**config.mk**
```make
export PLATFORM = asap7
export DESIGN_NAME = infrared_rx_fifo
export DESIGN_NICKNAME = d
export VERILOG_FILES = /design/src/rtl/infrared_rx_fifo.sv
export SDC_FILE = /design/constraint.sdc
export NUM_CORES = 1
export LEC_CHECK = 0
export BUFFER_PORTS_ARGS = -buffer_cell BUFx2_ASAP7_75t_R
export CAP_MARGIN = 10
export CORE_ASPECT_RATIO = 0.5
export CORE_MARGIN = 2
export CORE_UTILIZATION = 45
export CORNER = BC
export CTS_BUF_LIST = BUFx16f_ASAP7_75t_R
export CTS_CLUSTER_DIAMETER = 20
export DETAILED_ROUTE_END_ITERATION = 7
export PLACE_DENSITY_LB_ADDON = 0.05
export RECOVER_POWER = 25
export SETUP_SLACK_MARGIN = 20.0
export SYNTH_ARGS = -nofsm -noshare
export SYNTH_HDL_FRONTEND = slang
export SYNTH_SLANG_ARGS = --single-unit
```
**constraint.sdc**
```tcl
# times in ps, capacitances in fF
create_clock -name clk -period 1105 [get_ports clk]
set_input_delay 0 -clock clk [delete_from_list [all_inputs] [get_ports clk]]
set_output_delay 0 -clock clk [all_outputs]
set_load 5 [all_outputs]
```
**src/rtl/infrared_rx_fifo.sv**
```systemverilog
// NEC infrared receiver: 2-FF synchronised input, 10 us tick duration measurement,
// frame/repeat decoding into a FIFO drained through a four-register slave port.
//
// state    | meaning
// IDLE     | waiting for the falling edge of a leader burst
// LEAD_L   | timing the 9 ms leader low
// LEAD_H   | timing the leader space (4.5 ms frame / 2.25 ms repeat)
// BIT_L    | timing the 560 us low that precedes every data bit
// BIT_H    | timing the data space; its length selects 0 or 1
// DONE     | one cycle: command check, push and latch of last_code
// REPEAT   | one cycle: optional push of last_code with the repeat flag
module infrared_rx_fifo #(
   parameter int CLK_HZ     = 50000000,
   parameter int FIFO_DEPTH = 8,
   parameter int CHECK_INV  = 1
) (
   input  logic        clk,
   input  logic        reset,
   input  logic        ir,
   input  logic        s_cs_n,
   input  logic [1:0]  s_address,
   input  logic        s_read,
   output logic [31:0] s_readdata,
   input  logic        s_write,
   input  logic [31:0] s_writedata,
   output logic        irq
);

   localparam int DIV = (CLK_HZ / 100000 < 1) ? 1 : CLK_HZ / 100000;
   localparam int PW  = (DIV > 1) ? $clog2(DIV) : 1;
   localparam int AW  = (FIFO_DEPTH > 1) ? $clog2(FIFO_DEPTH) : 1;

   typedef enum logic [2:0] {
      ST_IDLE, ST_LEAD_L, ST_LEAD_H, ST_BIT_L, ST_BIT_H, ST_DONE, ST_REPEAT
   } state_t;

   logic [1:0]    sync_q;
   logic          ir_prev_q;
   logic [PW-1:0] presc_q;
   logic [9:0]    dur_q;
   logic          tick, fall, rise, timeout;

   state_t        state_q;
   logic [31:0]   code_q;
   logic [4:0]    bit_cnt_q;
   logic [31:0]   last_code_q;
   logic          last_vld_q;
   logic          push_q;
   logic [32:0]   push_data_q;
   logic          err_set_q;

   logic [32:0]   mem_q [FIFO_DEPTH];
   logic [AW-1:0] rd_ptr_q, rd_ptr_d, wr_ptr_q, wr_ptr_d;
   logic [AW:0]   cnt_q, cnt_d;
   logic          err_q, err_d, ovf_q, ovf_d;
   logic          irq_en_q, irq_en_d, rpt_en_q, rpt_en_d;
   logic          irq_q, irq_d;

   logic          sel, wr_status, wr_ctrl, flush, pop, full, not_empty;
   logic          do_push, ovf_set;
   logic [32:0]   head;
   logic          unused_wdata;

   function automatic logic in_rng(input logic [9:0] d, input int lo, input int hi);
      int dv;
      dv = int'(d);
      return (dv >= lo) && (dv <= hi);
   endfunction

   assign tick    = (presc_q == '0);
   assign fall    = ir_prev_q & ~sync_q[1];
   assign rise    = ~ir_prev_q & sync_q[1];
   assign timeout = sync_q[1] && (dur_q > 10'd1000);

   always_ff @(posedge clk or posedge reset) begin
      if (reset) begin
         sync_q    <= 2'b11;
         ir_prev_q <= 1'b1;
         presc_q   <= '0;
         dur_q     <= '0;
      end else begin
         sync_q    <= {sync_q[0], ir};
         ir_prev_q <= sync_q[1];
         presc_q   <= tick ? PW'(DIV - 1) : presc_q - 1'b1;
         if (rise || fall)
            dur_q <= '0;
         else if (tick && dur_q != 10'h3FF)
            dur_q <= dur_q + 1'b1;
      end
   end

   always_ff @(posedge clk or posedge reset) begin
      if (reset) begin
         state_q     <= ST_IDLE;
         code_q      <= '0;
         bit_cnt_q   <= '0;
         last_code_q <= '0;
         last_vld_q  <= 1'b0;
         push_q      <= 1'b0;
         push_data_q <= '0;
         err_set_q   <= 1'b0;
      end else begin
         push_q    <= 1'b0;
         err_set_q <= 1'b0;
         case (state_q)
            ST_IDLE:
               if (fall) state_q <= ST_LEAD_L;
            ST_LEAD_L:
               if (rise) begin
                  if (in_rng(dur_q, 800, 1000)) state_q <= ST_LEAD_H;
                  else begin state_q <= ST_IDLE; err_set_q <= 1'b1; end
               end
            ST_LEAD_H:
               if (fall) begin
                  if (in_rng(dur_q, 400, 500)) begin
                     state_q   <= ST_BIT_L;
                     bit_cnt_q <= '0;
                  end else if (in_rng(dur_q, 200, 250)) begin
                     state_q <= ST_REPEAT;
                  end else begin
                     state_q <= ST_IDLE; err_set_q <= 1'b1;
                  end
               end else if (timeout) begin
                  state_q <= ST_IDLE;
               end
            ST_BIT_L:
               if (rise) begin
                  if (in_rng(dur_q, 40, 70)) state_q <= ST_BIT_H;
                  else begin state_q <= ST_IDLE; err_set_q <= 1'b1; end
               end
            ST_BIT_H:
               if (fall) begin
                  if (in_rng(dur_q, 40, 70) || in_rng(dur_q, 140, 190)) begin
                     code_q    <= {in_rng(dur_q, 140, 190), code_q[31:1]};
                     bit_cnt_q <= bit_cnt_q + 1'b1;
                     state_q   <= (bit_cnt_q == 5'd31) ? ST_DONE : ST_BIT_L;
                  end else begin
                     state_q <= ST_IDLE; err_set_q <= 1'b1;
                  end
               end else if (timeout) begin
                  state_q <= ST_IDLE;
               end
            ST_DONE: begin
               if (CHECK_INV == 0 || code_q[23:16] == ~code_q[31:24]) begin
                  push_q      <= 1'b1;
                  push_data_q <= {1'b0, code_q};
                  last_code_q <= code_q;
                  last_vld_q  <= 1'b1;
               end else begin
                  err_set_q <= 1'b1;
               end
               state_q <= ST_IDLE;
            end
            ST_REPEAT: begin
               if (rpt_en_q && last_vld_q) begin
                  push_q      <= 1'b1;
                  push_data_q <= {1'b1, last_code_q};
               end
               state_q <= ST_IDLE;
            end
            default: state_q <= ST_IDLE;
         endcase
      end
   end

   assign sel          = ~s_cs_n;
   assign wr_status    = sel & s_write & (s_address == 2'd1);
   assign wr_ctrl      = sel & s_write & (s_address == 2'd2);
   assign flush        = wr_ctrl & s_writedata[2];
   assign not_empty    = (cnt_q != '0);
   assign full         = (cnt_q == (AW + 1)'(FIFO_DEPTH));
   assign pop          = sel & s_read & (s_address == 2'd0) & not_empty;
   // a pop frees the slot the simultaneous push needs, so a full FIFO still accepts it
   assign do_push      = push_q & ~flush & (~full | pop);
   assign ovf_set      = push_q & ~flush & full & ~pop;
   assign head         = mem_q[rd_ptr_q];
   assign unused_wdata = ^{s_writedata[31], s_writedata[28:3]};

   always_comb begin
      rd_ptr_d = rd_ptr_q;
      wr_ptr_d = wr_ptr_q;
      cnt_d    = cnt_q;
      if (flush) begin
         rd_ptr_d = '0;
         wr_ptr_d = '0;
         cnt_d    = '0;
      end else begin
         if (do_push) wr_ptr_d = wr_ptr_q + 1'b1;
         if (pop)     rd_ptr_d = rd_ptr_q + 1'b1;
         case ({do_push, pop})
            2'b10:   cnt_d = cnt_q + 1'b1;
            2'b01:   cnt_d = cnt_q - 1'b1;
            default: cnt_d = cnt_q;
         endcase
      end
      err_d    = (err_q & ~(wr_status & s_writedata[29])) | err_set_q;
      ovf_d    = (ovf_q & ~(wr_status & s_writedata[30])) | ovf_set;
      irq_en_d = wr_ctrl ? s_writedata[0] : irq_en_q;
      rpt_en_d = wr_ctrl ? s_writedata[1] : rpt_en_q;
      irq_d    = irq_en_q & (not_empty | ovf_q);
   end

   always_ff @(posedge clk or posedge reset) begin
      if (reset) begin
         rd_ptr_q <= '0;
         wr_ptr_q <= '0;
         cnt_q    <= '0;
         err_q    <= 1'b0;
         ovf_q    <= 1'b0;
         irq_en_q <= 1'b0;
         rpt_en_q <= 1'b0;
         irq_q    <= 1'b0;
      end else begin
         rd_ptr_q <= rd_ptr_d;
         wr_ptr_q <= wr_ptr_d;
         cnt_q    <= cnt_d;
         err_q    <= err_d;
         ovf_q    <= ovf_d;
         irq_en_q <= irq_en_d;
         rpt_en_q <= rpt_en_d;
         irq_q    <= irq_d;
      end
   end

   always_ff @(posedge clk) begin
      if (do_push) mem_q[wr_ptr_q] <= push_data_q;
   end

   always_comb begin
      s_readdata = '0;
      case (s_address)
         2'd0:    s_readdata = not_empty ? head[31:0] : 32'd0;
         2'd1:    s_readdata = {not_empty, ovf_q, err_q, not_empty & head[32], 20'd0, 8'(cnt_q)};
         2'd2:    s_readdata = {30'd0, rpt_en_q, irq_en_q};
         default: s_readdata = '0;
      endcase
   end

   assign irq = irq_q;

endmodule
```
**asap7_excerpts/config.mk**
```make
# From asap7/config.mk (excerpt)
# The design's config.mk overrides what is set with ?=.
export DONT_USE_CELLS          = *x1p*_ASAP7* *xp*_ASAP7*
export DONT_USE_CELLS          += SDF* ICG*
export IO_PLACER_H             ?= M4
export IO_PLACER_V             ?= M5
export PLACE_DENSITY ?= 0.60
export MIN_ROUTING_LAYER       ?= M2
export MIN_CLK_ROUTING_LAYER   ?= M4
export MAX_ROUTING_LAYER       ?= M7
```
**asap7_excerpts/tech.lef**
```lef
# From asap7/lef/asap7_tech_1x_201209.lef (excerpt)
LAYER M2
  TYPE ROUTING ;
  DIRECTION HORIZONTAL ;
  WIDTH 0.018 ;
  PITCH 0.045 0.036 ;
END M2
LAYER M3
  TYPE ROUTING ;
  DIRECTION VERTICAL ;
  PITCH 0.036 ;
  WIDTH 0.018 ;
END M3
LAYER M4
  TYPE ROUTING ;
  DIRECTION HORIZONTAL ;
  PITCH 0.048 ;
  WIDTH 0.024 ;
END M4
LAYER M5
  TYPE ROUTING ;
  DIRECTION VERTICAL ;
  PITCH 0.048 ;
  WIDTH 0.024 ;
END M5
LAYER M6
  TYPE ROUTING ;
  DIRECTION HORIZONTAL ;
  PITCH 0.064 ;
  WIDTH 0.032 ;
END M6
LAYER M7
  TYPE ROUTING ;
  DIRECTION VERTICAL ;
  PITCH 0.064 ;
  WIDTH 0.032 ;
  TYPE ROUTING ;
  DIRECTION VERTICAL ;
END M7
# From asap7/lef/asap7sc7p5t_28_R_1x_220121a.lef (excerpt)
SITE asap7sc7p5t
  CLASS CORE ;
  SIZE 0.054 BY 0.270 ;
END asap7sc7p5t
```
**asap7_excerpts/setRC.tcl**
```tcl
# From asap7/setRC.tcl (excerpt)
# kohm/um and fF/um, for estimates until the routed wires are extracted.
set_layer_rc -layer M2 -resistance 4.62311E-02 -capacitance 1.84542E-01
set_layer_rc -layer M3 -resistance 3.63251E-02 -capacitance 1.53955E-01
set_layer_rc -layer M4 -resistance 2.03083E-02 -capacitance 1.89434E-01
set_layer_rc -layer M5 -resistance 1.93005E-02 -capacitance 1.71593E-01
set_layer_rc -layer M6 -resistance 1.18619E-02 -capacitance 1.76146E-01
set_layer_rc -layer M7 -resistance 1.25311E-02 -capacitance 1.47030E-01
set_wire_rc -signal -resistance 3.23151E-02 -capacitance 1.73323E-01
set_wire_rc -clock -resistance 5.13971E-02 -capacitance 1.44549E-01
```
**asap7_excerpts/cells.lib**
```liberty
/* An excerpt, not the whole library; the values are those that the flow read. It holds, for a
   selection of cell families, the type with the most instances after synthesis of run 1. It also
   covers part of the worst setup path after layout of run 1. Some of that path's arcs have their
   delay table, with only the index points near the path's slews and loads. The other tables are
   samples, cut to their first index points. Units and nominal conditions, the same in each file,
   are given once. Other cells, attributes and tables are omitted. */
/* asap7/lib/NLDM/asap7sc7p5t_INVBUF_RVT_FF_nldm_220122.lib.gz */
library (asap7sc7p5t_INVBUF_RVT_FF_nldm_211120) {
  delay_model : table_lookup;
  capacitive_load_unit (1,ff);
  leakage_power_unit : "1pW";
  time_unit : "1ps";
  voltage_unit : "1V";
  nom_temperature : 0;
  nom_voltage : 0.77;
  operating_conditions (PVT_0P77V_0C) {
    process : 1;
    temperature : 0;
    voltage : 0.77;
  }
  lu_table_template (delay_template_7x7_x1) {
    variable_1 : input_net_transition;
    variable_2 : total_output_net_capacitance;
  }
  cell (BUFx16f_ASAP7_75t_R) {
    area : 0.32076;
    pin (Y) {
      direction : output;
      function : "A";
      timing () {
        related_pin : "A";
        timing_sense : positive_unate;
        timing_type : combinational;
        cell_fall (delay_template_7x7_x1) {
          index_1 ("20, 40, 80");
          index_2 ("46.08, 92.16");
          values ( \
            "27.3679, 35.5631", \
            "32.7089, 40.966", \
            "40.2297, 48.6164" \
          );
        }
      }
    }
    pin (A) {
      direction : input;
      capacitance : 2.5975;
      rise_capacitance : 2.59713;
      fall_capacitance : 2.5975;
    }
  }
  cell (BUFx2_ASAP7_75t_R) {
    area : 0.0729;
    pin (Y) {
      direction : output;
      function : "A";
      timing () {
        related_pin : "A";
        timing_sense : positive_unate;
        timing_type : combinational;
        cell_fall (delay_template_7x7_x1) {
          index_1 ("10, 20");
          index_2 ("2.88, 5.76");
          values ( \
            "17.2451, 21.0313", \
            "20.3794, 24.1683" \
          );
        }
      }
    }
    pin (A) {
      direction : input;
      capacitance : 0.577042;
      rise_capacitance : 0.577042;
      fall_capacitance : 0.576706;
    }
  }
}
/* asap7/lib/NLDM/asap7sc7p5t_OA_RVT_FF_nldm_211120.lib.gz */
library (asap7sc7p5t_OA_RVT_FF_nldm_211120) {
  lu_table_template (delay_template_7x7_x1) {
    variable_1 : input_net_transition;
    variable_2 : total_output_net_capacitance;
  }
  cell (OA211x2_ASAP7_75t_R) {
    area : 0.11664;
    pin (Y) {
      direction : output;
      function : "(A1 * B * C) + (A2 * B * C)";
      timing () {
        related_pin : "A2";
        timing_sense : positive_unate;
        timing_type : combinational;
        cell_fall (delay_template_7x7_x1) {
          index_1 ("40, 80, 160");
          index_2 ("1.44, 2.88, 5.76");
          values ( \
            "32.2548, 35.0184, 39.5436", \
            "40.6716, 43.6046, 48.3554", \
            "52.8442, 56.0481, 61.1071" \
          );
        }
      }
    }
    pin (A1) {
      direction : input;
      capacitance : 0.541166;
      rise_capacitance : 0.536639;
      fall_capacitance : 0.541166;
    }
    pin (A2) {
      direction : input;
      capacitance : 0.570419;
      rise_capacitance : 0.570067;
      fall_capacitance : 0.570419;
    }
    pin (B) {
      direction : input;
      capacitance : 0.437017;
      rise_capacitance : 0.437017;
      fall_capacitance : 0.430291;
    }
    pin (C) {
      direction : input;
      capacitance : 0.447261;
      rise_capacitance : 0.447261;
      fall_capacitance : 0.439142;
    }
  }
}
/* asap7/lib/NLDM/asap7sc7p5t_SIMPLE_RVT_FF_nldm_211120.lib.gz */
library (asap7sc7p5t_SIMPLE_RVT_FF_nldm_250407) {
  lu_table_template (delay_template_7x7) {
    variable_1 : input_net_transition;
    variable_2 : total_output_net_capacitance;
  }
  power_lut_template (power_template_7x7) {
    variable_1 : input_transition_time;
    variable_2 : total_output_net_capacitance;
  }
  cell (AND2x2_ASAP7_75t_R) {
    area : 0.08748;
    cell_leakage_power : 91.3895;
    leakage_power () {
      value : 91.3895;
    }
    pin (Y) {
      direction : output;
      function : "(A * B)";
    }
    pin (A) {
      direction : input;
      capacitance : 0.565527;
      rise_capacitance : 0.565527;
      fall_capacitance : 0.554236;
    }
    pin (B) {
      direction : input;
      capacitance : 0.577011;
      rise_capacitance : 0.576139;
      fall_capacitance : 0.577011;
    }
  }
  cell (AND3x1_ASAP7_75t_R) {
    area : 0.08748;
    pin (Y) {
      direction : output;
      function : "(A * B * C)";
      timing () {
        related_pin : "C";
        timing_sense : positive_unate;
        timing_type : combinational;
        cell_fall (delay_template_7x7) {
          index_1 ("5, 10");
          index_2 ("0.72, 1.44");
          values ( \
            "11.4215, 13.3751", \
            "13.1027, 15.0537" \
          );
        }
      }
    }
    pin (A) {
      direction : input;
      capacitance : 0.653322;
      rise_capacitance : 0.652422;
      fall_capacitance : 0.653322;
    }
    pin (B) {
      direction : input;
      capacitance : 0.612447;
      rise_capacitance : 0.612447;
      fall_capacitance : 0.601276;
    }
    pin (C) {
      direction : input;
      capacitance : 0.645417;
      rise_capacitance : 0.645417;
      fall_capacitance : 0.633478;
    }
  }
  cell (NAND2x1_ASAP7_75t_R) {
    area : 0.08748;
    cell_leakage_power : 73.0228;
    leakage_power () {
      value : 73.0228;
    }
    pin (Y) {
      direction : output;
      function : "(!A) + (!B)";
      internal_power () {
        related_pin : "B";
        rise_power (power_template_7x7) {
          index_1 ("5, 10");
          index_2 ("0.72, 1.44");
          values ( \
            "0.258992, 0.283162", \
            "0.236216, 0.257186" \
          );
        }
      }
    }
    pin (A) {
      direction : input;
      capacitance : 1.07898;
      rise_capacitance : 1.07898;
      fall_capacitance : 1.04531;
    }
    pin (B) {
      direction : input;
      capacitance : 1.08055;
      rise_capacitance : 1.07894;
      fall_capacitance : 1.08055;
    }
  }
  cell (OR3x1_ASAP7_75t_R) {
    area : 0.08748;
    pin (Y) {
      direction : output;
      function : "(A) + (B) + (C)";
      timing () {
        related_pin : "B";
        timing_sense : positive_unate;
        timing_type : combinational;
        cell_fall (delay_template_7x7) {
          index_1 ("5, 10, 20");
          index_2 ("0.72, 1.44");
          values ( \
            "19.2169, 21.7814", \
            "20.2748, 22.8326", \
            "22.4748, 25.0305" \
          );
        }
      }
    }
    pin (A) {
      direction : input;
      capacitance : 0.653695;
      rise_capacitance : 0.653695;
      fall_capacitance : 0.652467;
    }
    pin (B) {
      direction : input;
      capacitance : 0.613187;
      rise_capacitance : 0.60146;
      fall_capacitance : 0.613187;
    }
    pin (C) {
      direction : input;
      capacitance : 0.646268;
      rise_capacitance : 0.633163;
      fall_capacitance : 0.646268;
    }
  }
}
/* asap7/lib/NLDM/asap7sc7p5t_SEQ_RVT_FF_nldm_220123.lib */
library (asap7sc7p5t_SEQ_RVT_FF_nldm_220123) {
  lu_table_template (delay_template_7x7) {
    variable_1 : input_net_transition;
    variable_2 : total_output_net_capacitance;
  }
  power_lut_template (passive_power_template_7x1) {
    variable_1 : input_transition_time;
  }
  cell (DFFASRHQNx1_ASAP7_75t_R) {
    area : 0.37908;
    pin (QN) {
      direction : output;
      function : "IQN";
      timing () {
        related_pin : "CLK";
        timing_sense : non_unate;
        timing_type : rising_edge;
        cell_fall (delay_template_7x7) {
          index_1 ("5, 10, 20");
          index_2 ("23.04, 46.08");
          values ( \
            "99.6584, 153.253", \
            "101.169, 154.744", \
            "103.966, 157.508" \
          );
        }
      }
    }
    pin (CLK) {
      direction : input;
      capacitance : 0.503152;
      rise_capacitance : 0.503152;
      fall_capacitance : 0.502958;
    }
    pin (D) {
      direction : input;
      capacitance : 0.623429;
      rise_capacitance : 0.623429;
      fall_capacitance : 0.620511;
    }
    pin (RESETN) {
      direction : input;
      capacitance : 0.802909;
      rise_capacitance : 0.802909;
      fall_capacitance : 0.800303;
    }
    pin (SETN) {
      direction : input;
      capacitance : 1.16446;
      rise_capacitance : 1.16211;
      fall_capacitance : 1.16446;
    }
    ff (IQN,IQNN) {
      clear : "!SETN";
      clocked_on : "CLK";
      next_state : "!D";
      preset : "!RESETN";
    }
  }
  cell (DFFHQNx1_ASAP7_75t_R) {
    area : 0.2916;
    leakage_power () {
      value : 150.698;
    }
    pin (QN) {
      direction : output;
      function : "IQN";
    }
    pin (CLK) {
      direction : input;
      capacitance : 0.52201;
      rise_capacitance : 0.517449;
      fall_capacitance : 0.52201;
      internal_power () {
        when : "(!D * !QN)";
        fall_power (passive_power_template_7x1) {
          index_1 ("5, 10, 20");
          values ( \
            "0.729938, 0.724046, 0.718802" \
          );
        }
      }
    }
    pin (D) {
      direction : input;
      capacitance : 0.62135;
      rise_capacitance : 0.62135;
      fall_capacitance : 0.619256;
    }
    ff (IQN,IQNN) {
      clocked_on : "CLK";
      next_state : "!D";
    }
  }
}
```
# Word-level counts from Yosys, hierarchy flattened
# Memories as Yosys holds them, arrays and structs flattened.
# Cells that the tools add are included.
# Widths: inputs -> output; s select.
totals:
  reg_bits: 145
  latch_bits: 0
  mem_bits_rw: 264
  mem_bits_ro: 0
  input_bits: 40
  elab_cells: 167
  memories: 1
memory_table:
  columns: ["memory", "words", "word_bits", "read_ports", "rd_clocked_by_memory_dff", "write_ports", "line_no", "source"]
  rows:
  - ["mem_q", 8, 33, 1, 0, 1, "52", "logic [32:0] mem_q [FIFO_DEPTH];"]
op_classes:
  n_addsub: 7
  mul: 0
  div_mod_pow: 0
  n_lt_le_gt_ge: 11
  eq_ne: 23
  n_shift: 0
  muxes: 48
  bitwise: 32
  reduce_logical: 25
op_table:
  columns: ["cell", "count"]
  rows:
  - ["$pmux 32 s3", 1]
  - ["$mux 33", 2]
  - ["$pmux 33 s2", 1]
  - ["$mux 3", 15]
  - ["$mux 32", 1]
  - ["$ge 10x8->1 const B", 2]
  - ["$le 10x8->1 const B", 2]
  - ["$mux 10", 2]
  - ["$mux 5", 4]
  - ["$and 1x1->1", 19]
  - ["$ne 2x2->1 const B", 9]
  - ["$pmux 3 s5", 1]
  - ["$mux 1", 14]
  - ["$add 10x1->10 const B", 1]
  - ["$ge 10x10->1 const B", 1]
  - ["$ge 10x6->1 const B", 1]
  - ["$ge 10x9->1 const B", 1]
  - ["$gt 10x10->1 const B", 1]
  - ["$le 10x10->1 const B", 1]
  - ["$le 10x7->1 const B", 1]
  - ["$le 10x9->1 const B", 1]
  - ["$ne 10x10->1 const B", 1]
  - ["$pmux 5 s2", 1]
  - ["$reduce_bool 2->1", 5]
  - ["other kinds (32)", 58]

# Depth between registers and ports, before layout
# Gate-level depths: netlist of run 1.
depth:
  ltp_word: 10
  ltp_mapped: 10
  ltp_nobuf: 8

# Least setup slack after synthesis of run 1
# OpenSTA, ideal clock, no wires.
synth_timing:
  kind: "reg-to-reg"
  startpoint: "register cnt_q[0]"
  endpoint: "register cnt_q[3]"
  setup_time_ps: 14.8
  t_arrival_ps: 242.5
  required_ps: 1090.2
  setup_slack_ps: 847.6
  path_stages_with_launch: 10
  path_buffers: 1
  path_cell_list: "DFFASRHQNx1 -> AND4x1 -> OR5x1 -> BUFx3 -> AO21x1 -> FAx1 -> FAx1 -> XNOR2x2 -> AO21x1 -> AO22x1"
synth_via:
  elab_chain_len: 7
  elab_cells_between_ends: 13
  cone_classes: "add/sub (2); eq/ne (3); mux (2); bitwise (4); reduce/logical (2)"
synth_lines:
  columns: ["item", "line_no", "source"]
  rows:
  - ["start: declaration", "54", "logic [AW:0] cnt_q, cnt_d;"]
  - ["start signal: assignment", "216", "cnt_q <= cnt_d;"]
  - ["$reduce_bool 4->1 or $eq 4x4->1 (tied branches)", "170, 171", null]
  - ["$and 1x1->1 or $not 1->1 (tied branches)", "172, 174", null]
  - ["$or 1x1->1", "174", "assign do_push = push_q & ~flush & (~full | pop);"]
  - ["$and 1x1->1", "174", null]
  - ["$eq 2x1->1 or $eq 2x2->1 (tied branches)", "190", "case ({do_push, pop})"]
  - ["$pmux 4 s2", "190", null]
  - ["$mux 4", "183", "if (flush) begin"]
# Several ways; a longest one is shown, not always the timed one.
# A chain may end at the register's enable or synchronous reset.

# Worst setup path after layout of run 1
layout_timing:
  startpoint: "register rd_ptr_q[0]"
  endpoint: "output s_readdata[19]"
layout_via:
  elab_chain_len: 3
layout_lines:
  columns: ["item", "line_no", "source"]
  rows:
  - ["start: declaration", "53", "logic [AW-1:0] rd_ptr_q, rd_ptr_d, wr_ptr_q, wr_ptr_d;"]
  - ["start signal: assignment", "214", "rd_ptr_q <= rd_ptr_d;"]
  - ["$mem_v2 8x33", null, null]
  - ["$mux 32", "232", "2'd0: s_readdata = not_empty ? head[31:0] : 32'd0;"]
  - ["$pmux 32 s3", "231", "case (s_address)"]
  - ["end: declaration", "23", "output logic [31:0] s_readdata,"]
# No other way between the ends.

# Use of the excerpt's cells after synthesis of run 1
synth_cell_usage:
  columns: ["lib_cell", "count", "total_area_um2"]
  rows:
  - ["NAND2x1", 283, 24.757]
  - ["DFFHQNx1", 264, 76.982]
  - ["AND2x2", 242, 21.170]
  - ["BUFx2", 162, 11.810]
  - ["DFFASRHQNx1", 145, 54.967]
  - ["OA211x2", 132, 15.396]
  - ["OR3x1", 85, 7.436]
  - ["AND3x1", 52, 4.549]
  - ["other types (26)", 790, 75.758]
  - ["all cells", 2155, 292.825]

# Slew, load and delay along the final worst setup path of run 1
# With extracted wires. A load is pins plus wire; the timer also models wire resistance, so a delay can differ from the table's value at that load.
layout_path_start:
  kind: "reg-to-output"
  launch_clock_arrival_ps: 61.0
layout_path_arcs:
  columns: ["lib_cell", "arc", "edges", "wire_delay_in_ps", "input_transition_ps", "load_cap_fF", "arc_delay_ps", "out_arrival_ps"]
  rows:
  - ["DFFASRHQNx1", "CLK to QN", "rise to fall", 0.0, 16.9, 33.99, 119.7, 180.7]
  - ["BUFx6f", "A to Y", "fall to fall", 1.3, 193.1, 88.35, 53.2, 235.2]
  - ["BUFx6f", "A to Y", "fall to fall", 9.5, 96.2, 43.70, 40.5, 285.2]
  - ["BUFx16f", "A to Y", "fall to fall", 14.8, 65.1, 86.52, 35.3, 335.4]
  - ["OA211x2", "A2 to Y", "fall to fall", 25.4, 88.1, 0.86, 40.7, 401.5]
  - ["OR3x1", "B to Y", "fall to fall", 0.1, 13.1, 0.70, 20.9, 422.4]
  - ["AND3x1", "C to Y", "fall to fall", 0.1, 9.4, 0.76, 13.0, 435.5]
  - ["BUFx2", "A to Y", "fall to fall", 0.1, 10.5, 5.21, 20.2, 455.7]
layout_path_end:
  t_arrival_ps: 456.3
  required_ps: 1105.0
  setup_slack_ps: 648.7

==> results of run 1 <==
==> registers in the layout (all words and copies together) (netlist names), 4 cells and up <==
name / count
push_data_q: 33
code_q: 32
last_code_q: 32
cnt_q: 4
mem_q: 264
dur_q: 10
bit_cnt_q: 5
presc_q: 9
==> per-layer routing <==
metal | vias to the layer above | track usage | share of wire
M5 | 0 | 0.009509 | 0.018
M4 | 81 | 0.01642 | 0.063
M3 | 676 | 0.1572 | 0.45
M1 | 7083 | - | -
M6 | 0 | 0 | 0
M2 | 10580 | 0.2190 | 0.47
M7 | - | 0 | 0
==> worst min path at each step <==
stage / depth (start not counted) / end / from / slack [ps]
floorplan: 0 / sync_q[0] / ir / -10
global placement: 1 / sync_q[0] / ir / 1
detailed placement: 1 / sync_q[0] / ir / 1
CTS: 5 / rd_ptr_q[0] / s_read / 2
global route: 5 / rd_ptr_q[0] / s_read / 5
finish: 5 / rd_ptr_q[0] / s_read / 6
==> per-stage QoR <==
stage	total power, uW	cells	cell area [um^2]
after floorplan	880.1	2299	299.1
after global placement	935.8	2330	293.0
after detailed placement	937.2	2331	293.3
after CTS	1307	2410	304.2
after global routing	1341	2411	304.2
final	1301	2411	304.2
==> cells in the mapped netlist <==
| master | instances | share of area |
|---|---|---|
| AND2x2 | 242 | 0.072 |
| AND3x1 | 52 | 0.016 |
| AND4x1 | 15 | 0.0052 |
| AND5x1 | 5 | 0.0020 |
| AO211x2 | 1 | 0.00080 |
| AO21x1 | 52 | 0.016 |
| AO221x1 | 3 | 0.0015 |
| AO22x1 | 1 | 0.00045 |
| AO31x2 | 1 | 0.00080 |
| AO32x1 | 6 | 0.0024 |
| AOI211x1 | 1 | 0.00060 |
| AOI21x1 | 233 | 0.093 |
| BUFx12f | 2 | 0.0018 |
| BUFx2 | 162 | 0.040 |
| BUFx3 | 20 | 0.0060 |
| BUFx6f | 13 | 0.0065 |
| DFFASRHQNx1 | 145 | 0.19 |
| DFFHQNx1 | 264 | 0.26 |
| FAx1 | 2 | 0.0014 |
| INVx1 | 171 | 0.026 |
| NAND2x1 | 283 | 0.085 |
| NAND3x1 | 5 | 0.0027 |
| NOR2x1 | 50 | 0.015 |
| OA211x2 | 132 | 0.053 |
| OA21x2 | 150 | 0.052 |
| OA222x2 | 1 | 0.00060 |
| OAI21x1 | 12 | 0.0048 |
| OR2x2 | 9 | 0.0027 |
| OR3x1 | 85 | 0.025 |
| OR4x1 | 7 | 0.0024 |
| OR5x1 | 7 | 0.0028 |
| TIEHIx1 | 1 | 0.00015 |
| XNOR2x2 | 12 | 0.0066 |
| XOR2x2 | 10 | 0.0055 |
==> layout make-up <==
cell class                      instances  area (um^2)
Multi-Input combinational cell       1377        137.5
Inverter                              171        7.480
Clock buffer                           20        6.415
Tie cell                              145        6.342
Timing Repair Buffer                  107        8.398
Sequential cell                       409        131.9
Tap cell                              166        4.841
Fill cell                            3340        337.7
Clock inverter                         16        1.268
==> where the power goes <==
part	total, uW	switching (uW)	internal (uW)
sequential	510	24.9	485
combinational	418	207	210
clock	374	202	172
total	1300	434	867
==> what timing repair did <==
item / in CTS / in global routing
resized for setup: 0 / 0
hold endpoints to repair: 90 / 0
hold buffers: 43 / 0
==> worst min-delay path, cell delays in order <==
cell and delay, ps:
BUFx2 11, INVx1 6, OR5x1 27, XNOR2x2 23, AND2x2 13
==> cell families after synthesis <==
kind of cell,Yosys count,share of synthesized area
AOI/OAI and AO/OA,593,0.2251
DFF,409,0.4506
adders and majority gates,2,0.001394
xor gates and xnor gates,22,0.01205
other,1,0.0001494
buffers and inverters,368,0.08011
and+or+nand+nor,760,0.2306
==> results.toml, run 1 <==
[status]
outcome = "finished, final reports clean"

[floorplan]
core_um2 = 641.8
die_w_um = 40.08
start_util = 0.4562
top_level_ports = 73
die_area_um2 = 883.2
core.rowCount = 66
die_h_um = 22.04

[worst_setup_path]
path_common_cell = "BUFx6f"
ff2ff_setup_slack_ps = 720
cp.depth = 7
path_buf_inv = 4
worstPathRequired_ps = 1105
critPathSlowestCell = "DFFASRHQNx1"
cp-start-kind = "flip-flop"
reg2reg_from = "state_q[0]"
r2r_end = "push_data_q[20]"
crit_type = "reg -> out"
crit_path_start = "rd_ptr_q[0]"
critPathTopFamily = "buffers and inverters"
cp.arrival_ps = 456
cp-end-kind = "output pin"
r2r_cells = 7
critPathMaxStageDelay_ps = 120
path_max_fanout = 93
crit_path_end = "s_readdata[19]"
cp_cell_sequence = "BUFx6f -> BUFx6f -> BUFx16f -> OA211x2 -> OR3x1 -> AND3x1 -> BUFx2"

[clock_tree]
cts_max_path_buffers = 3
path_clk_slew_ps = 17
cts_root_buffer = "BUFx16f"
cts_tree = "done"
numClockSinks = 409
cts_setup_buffers = 0
cts_buffers = 20
clock_latency_ps = 64
cts_max_level = 1

[detailed_routing]
wire_per_inst_um = 2.571
wl_m3_mm = 2.801
m4_length_um = 392
firstDrtPassIters = 4
wl_m2_mm = 2.894
drc = 0
wirelength_mm = 6.198
routed_via_density = 7.641
ant_nets = 0
routed-via-count = 18420
drt_iter0_markers = 378

[cells_and_area]
area_delta_synth_final_pct = 3.879
mostFrequentLayoutCells = "NAND2x1 (282), DFFHQNx1 (264), AND2x2 (242)"
drive_gt1_frac = 0.3122
finalCoreUtilization = 0.4739
antenna_cells = 0
fin_nets = 2273
layout_commonest_cell = "NAND2x1"

[global_routing]
grt_max_degree = 137
grt_first_pass_wirelength_mm = 9.291
grt_pass1_vias = 16220
overflow = 0
track_usage = 0.08272

[sta]
finalCriticalPeriod_ps = 456.3
timing.fmax_mhz = 2192
tightest_slew_ps = 265.7
finalCritPeriodShare = 0.4129
rsz0062_at_grt = "false"
fin_skew_ps = 9.388
hold_viol_final = 0
drv_slew = 0
timing.setup.tns_ps = 0
finalWorstSetupSlack_ps = 648.7
fin_hold_ws_ps = 5.519
setup-violations-final = 0
max_slew_margin = 0.1696

[synthesis]
yosys_register_bits = 409
synthCells = 2155
syn_area_um2 = 292.8
ys_warn_count = 1
syn_avg_cell_area_um2 = 0.1359
synth_seq_area_share = 0.4506
yosysUniqueCellTypes = 34

[placed_design]
port_buffers = 45
place_ws_ps = 698.9
gp_congestion = 0.5297
dp_hpwl_mm = 3.607

[flow_run]
cap_viol_max_count = 0

[power_and_ir_drop]
cellLeakagePower_uw = 0.1981
ir_drop_uv = 1802
power.density_mw_per_mm2 = 4278

[hold_path]
hp-class = "in -> reg"
(Power assumes the default switching activity.)
==> run 2, diff against run 1 <==
- clock period: 1105 -> 402 ps (I/O delays scaled with it)
==> results.toml, run 2 (synthesis results as in run 1) <==
[status]
outcome = "finished with violations"
violations = "capacitance limit, slew limit"

[placed_design]
dp_hpwl_mm = 3.745
port_buffers = 45
gp_congestion = 0.5421
placedCellCount = 2349

[cells_and_area]
fillers = 3404
layout.cells.non_filler = 2429
top_regs = "mem_q (264), push_data_q (33)"
largest_reg_flops = 264
layout_commonest_cell = "NAND2x1"
mostFrequentLayoutCells = "NAND2x1 (282), DFFHQNx1 (264), AND2x2 (242)"
drive_gt1_frac = 0.3177
largest-register = "mem_q"
antenna_cells = 0
fin_nets = 2291
area_delta_synth_final_pct = 4.685

[sta]
hold_viol_final = 0
rsz0062_at_grt = "false"
timing.setup.tns_ps = 0
finalCriticalPeriod_ps = 344.1
timing.fmax_mhz = 2906
setup-violations-final = 0
tightest_slew_ps = 500.5
fin_skew_ps = 7.875
max_slew_margin = -0.5639
finalCritPeriodShare = 0.8560
drv_slew = 73

[hold_path]
hp-class = "in -> reg"
worstHoldPathCells = 6
min-delay-start = "s_write"
whs_endpoint = "err_q"

[global_routing]
grt_first_pass_wirelength_mm = 9.212
grt_pass1_vias = 16150
grt_max_degree = 74
track_usage = 0.08142
overflow = 0

[power_and_ir_drop]
power.density_mw_per_mm2 = 11760
cellLeakagePower_uw = 0.2016
ir_drop_uv = 4146

[floorplan]
start_util = 0.4562
top_level_ports = 73
die_h_um = 22.04
die_area_um2 = 883.2
core.rowCount = 66
die_w_um = 40.08
core_um2 = 641.8

[clock_tree]
cts_max_path_buffers = 3
numClockSinks = 409
cts_buffers = 20
cts-resized-gates = 0
clock_latency_ps = 64
cts_max_level = 1
cts_root_buffer = "BUFx16f"
path_clk_slew_ps = 17
cts_tree = "done"

[detailed_routing]
top_layer = "M5"
wl_m2_mm = 2.883
wirelength_mm = 6.090
wl_m3_mm = 2.786
routed-via-count = 18240
firstDrtPassIters = 4
m4_length_um = 328
routed_via_density = 7.508
wire_per_inst_um = 2.507
drc = 0
drt_iter0_markers = 438
ant_nets = 0

[worst_setup_path]
cp.arrival_ps = 344
cp-start-kind = "flip-flop"
path_max_fanout = 73
critPathSlowestCell = "DFFASRHQNx1"
r2r_end = "mem_q[6][25]"
reg2reg_from = "cnt_q[1]"
ff2ff_setup_slack_ps = 59
critPathMaxStageDelay_ps = 89
worstPathRequired_ps = 402
cp_cell_sequence = "BUFx24 -> NAND2x1 -> OA211x2 -> OR3x1 -> AND3x1 -> BUFx2"
r2r_cells = 7
crit_type = "reg -> out"
cp-end-kind = "output pin"
crit_path_start = "rd_ptr_q[0]"

[flow_run]
cap_viol_max_count = 1
[run 2: cell count changes in the layout (fill, tap and decap cells not counted)]
cell,delta
BUFx6f,+12
INVx3,-1
BUFx3,+5
INVx6,+1
CKINVDCx12,-1
BUFx24,+1
BUFx2,+1
[run 2: worst max-delay path, delay by kind of cell, from the launching register on]
family                 cells  cell delay (ps)
DFF                        1               89
buffers and inverters      2               64
and+or+nand+nor            3               59
AOI/OAI and AO/OA          1               23
[run 2: final cells by class]
class / instances / area [um^2] / area share
clock inverters: 15 / 0.9331 / 0.003044
multi-input cells: 1377 / 137.5 / 0.4485
tie cells: 145 / 6.342 / 0.02069
flip-flops and latches: 409 / 131.9 / 0.4304
repair buffers: 125 / 10.77 / 0.03515
clock buffers: 21 / 6.736 / 0.02197
well taps: 166 / 4.841 / 0.01579
inverters: 171 / 7.480 / 0.02440
[run 2: what timing repair did]
| item | 4_1_cts | 5_1_grt |
|---|---|---|
| setup buffers | 0 | 0 |
| hold endpoints to repair | 84 | 2 |
| endpoints found under the setup margin | 0 | 0 |
| hold buffers | 43 | 1 |
[run 2: layer usage]
layer,GRT usage,vias up
M1,-,7119
M4,0.01488,77
M3,0.1551,619
M6,0,0
M2,0.2173,10420
M5,0.008331,0
M7,0,-
[run 2: where the power goes]
group / total, uW / internal [uW] / switching [uW]
Combinational: 1200 / 581 / 618
Clock: 1040 / 491 / 549
Sequential: 1360 / 1330 / 33.3
Total: 3600 / 2400 / 1200
[run 2: how the worst max path moves through the flow]
stage | endpoint | slack [ps] | depth (start not counted)
after floorplan | ir_prev_q | 23 | 1
after global placement | mem_q[6][25] | 66 | 7
after detailed placement | mem_q[6][25] | 63 | 7
after CTS | s_readdata[7] | 63 | 6
after global routing | mem_q[6][25] | 51 | 7
final | s_readdata[18] | 58 | 6
[run 2: metrics by stage]
stage	worst slack, ps	cell area [um^2]	utilization	hold WS, ps	power (uW)
global route	50.80	306.5	0.4776	4.235	3713
finish	57.89	306.5	0.4776	5.952	3604
global placement	65.53	295.8	0.4608	1.186	2599
CTS	63.31	306.6	0.4777	2.015	3630
detailed placement	62.87	295.8	0.4608	1.208	2599
floorplan	22.91	299.1	-	-9.972	2419
==> run 3, diff against run 2 <==
- ABC_AREA: unset -> 1
==> results.toml, run 3 <==
[synthesis]
synth_common_cells = "AO21x1 (424), NOR2x1 (314), DFFHQNx1 (264)"
synth_top_area_share = 0.2385
synth.area.top_cells = "DFFHQNx1 (24%), DFFASRHQNx1 (17%), AO21x1 (11%)"
syn_avg_cell_area_um2 = 0.1364
ys.flop_type = "DFFHQNx1"
async_reset_ff_frac = 0.3545
ys_warn_count = 1
syn_area_um2 = 322.8
synthCells = 2367
yosysMostFrequentCell = "AO21x1"
synth_seq_area_share = 0.4087
yosysUniqueCellTypes = 36
synth.largest_area_cell = "DFFHQNx1"
yosys_register_bits = 409

[hold_path]
hp-class = "in -> reg"
worstHoldPathCells = 7
min-delay-start = "s_writedata[2]"

[sta]
rsz0062_at_grt = "false"
setup-violations-final = 0
fin_skew_ps = 7.494
fin_hold_ws_ps = 6.718
drv_slew = 0
hold_viol_final = 0
timing.setup.tns_ps = 0
max_slew_margin = 0.3039
tightest_slew_ps = 222.8
finalCriticalPeriod_ps = 339.5
finalWorstSetupSlack_ps = 62.50
finalCritPeriodShare = 0.8445
timing.fmax_mhz = 2945

[power_and_ir_drop]
intPower_uw = 2455
switching_share = 0.3717
cellLeakagePower_uw = 0.1893
ir_drop_uv = 5838
comb_power_share = 0.380
power_frac_seq = 0.354
p_sw_uw = 1452
power.density_mw_per_mm2 = 11550
p_clk_frac = 0.266

[clock_tree]
cts_root_buffer = "BUFx16f"
cts-resized-gates = 0
cts_buffers = 20
path_clk_slew_ps = 15
cts_setup_buffers = 0
cts_max_level = 1
numClockSinks = 409
ctsHoldBuffers = 45
cts_tree = "done"
clock_latency_ps = 62
cts_max_path_buffers = 3

[cells_and_area]
antenna_cells = 0
top_regs = "mem_q (264), push_data_q (33)"
layout_commonest_cell = "AO21x1"
area_delta_synth_final_pct = 4.788
fin_area_um2 = 338.3
layout.cells.non_filler = 2684
fin_nets = 2539
largest-register = "mem_q"
largest_reg_flops = 264
mostFrequentLayoutCells = "AO21x1 (424), NOR2x1 (314), DFFHQNx1 (264)"
fillers = 3663
drive_gt1_frac = 0.1908

[floorplan]
die_w_um = 41.88
die_area_um2 = 960.6
die_h_um = 22.94
start_util = 0.4584
top_level_ports = 73
core_um2 = 704.2
core.rowCount = 69

[global_routing]
grt_pass1_vias = 18470
track_usage = 0.08975
overflow = 0
grt_first_pass_wirelength_mm = 11.04
grt_max_degree = 134

[detailed_routing]
drc = 0
wirelength_mm = 7.409
firstDrtPassIters = 4
ant_nets = 0
drt_iter0_markers = 506
routed-via-count = 21260
routed_via_density = 7.921
wire_per_inst_um = 2.760

[worst_setup_path]
crit_type = "reg -> out"
cp-start-kind = "flip-flop"
critPathMaxStageDelay_ps = 51
critPathTopFamily = "buffers and inverters"
critPathSlowestCell = "DFFASRHQNx1"
cp.depth = 7
cp_cell_sequence = "BUFx6f -> AO21x1 -> AO21x1 -> AND3x1 -> OR3x1 -> NAND2x1 -> BUFx2"
path_max_fanout = 133
cp.arrival_ps = 340
worstPathRequired_ps = 402
crit_path_start = "rd_ptr_q[0]"
cp-end-kind = "output pin"
r2r_cells = 9
reg2reg_from = "cnt_q[1]"
path_buf_inv = 2
path_common_cell = "AO21x1"

[placed_design]
place_ws_ps = 75.82
gp_congestion = 0.5463
port_buffers = 45
dp_hpwl_mm = 4.512
placedCellCount = 2603
placed_area_um2 = 327.6

[flow_run]
cap_viol_max_count = 0

[status]
outcome = "finished, final reports clean"
[run 3: cells by family (layout without fill, tap and decap cells)]
kind of cell	count (synthesis)	in the layout	share of synthesized area
AOI/OAI and AO/OA	811	811	0.2451
and+or+nand+nor	785	785	0.2613
DFF	409	409	0.4087
buffers and inverters	337	337	0.07258
xor gates and xnor gates	22	22	0.01093
adders and majority gates	2	2	0.001265
other	1	145	0.0001355
[run 3: routing by layer]
layer	GRT usage	wire [um]	vias up
M7	0	0	-
M6	0	0	0
M5	0.008335	105	0
M4	0.01839	495	84
M3	0.1694	3354	819
M2	0.2403	3454	12320
M1	-	-	8039
[run 3: area by class of cell]
| cell class | instances | area [um^2] | share of cell area |
|---|---|---|---|
| inverter | 146 | 6.590 | 0.01948 |
| multi-input combinational | 1620 | 167.6 | 0.4955 |
| clock buffer | 21 | 6.736 | 0.01991 |
| clock inverter | 15 | 0.8165 | 0.002414 |
| tap | 173 | 5.045 | 0.01491 |
| timing repair buffer | 155 | 13.19 | 0.03901 |
| sequential | 409 | 131.9 | 0.3901 |
| tie | 145 | 6.342 | 0.01875 |
[run 3: worst reg2reg max path: stages, from the launching register on]
cell and delay, ps:
DFFASRHQNx1 57, INVx1 20, OR4x2 43, NAND2x2 21, NAND2x2 25, NAND2x2 21
INVx4 19, NAND2x1 64, BUFx6f 37, OAI21x1 20
[run 3: path summary, 6_finish.rpt]
kind	endpoint	slack [ps]
hold reg to reg	sync_q[1]	31
max in group asynchronous	push_data_q[14]	237
setup reg to reg	mem_q[5][1]	67
hold / removal	cnt_q[0]	7
setup / recovery	s_readdata[1]	62
min in group asynchronous	push_data_q[21]	47
[run 3: power groups by stage]
| stage | Combinational (uW) | Sequential (uW) | Clock [uW] |
|---|---|---|---|
| final | 1490 | 1380 | 1040 |
| after global routing | 1550 | 1380 | 1090 |
| after CTS | 1490 | 1390 | 1050 |
| after detailed placement | 1470 | 1430 | 0 |
| after global placement | 1470 | 1430 | 0 |
| after floorplan | 1260 | 1410 | 0 |
[run 3: stage by stage]
stage / power, uW / util
2_1_floorplan: 2666 / -
3_3_place_gp: 2897 / 0.4652
3_5_place_dp: 2897 / 0.4652
4_1_cts: 3924 / 0.4805
5_1_grt: 4030 / 0.4804
6_report: 3908 / 0.4804
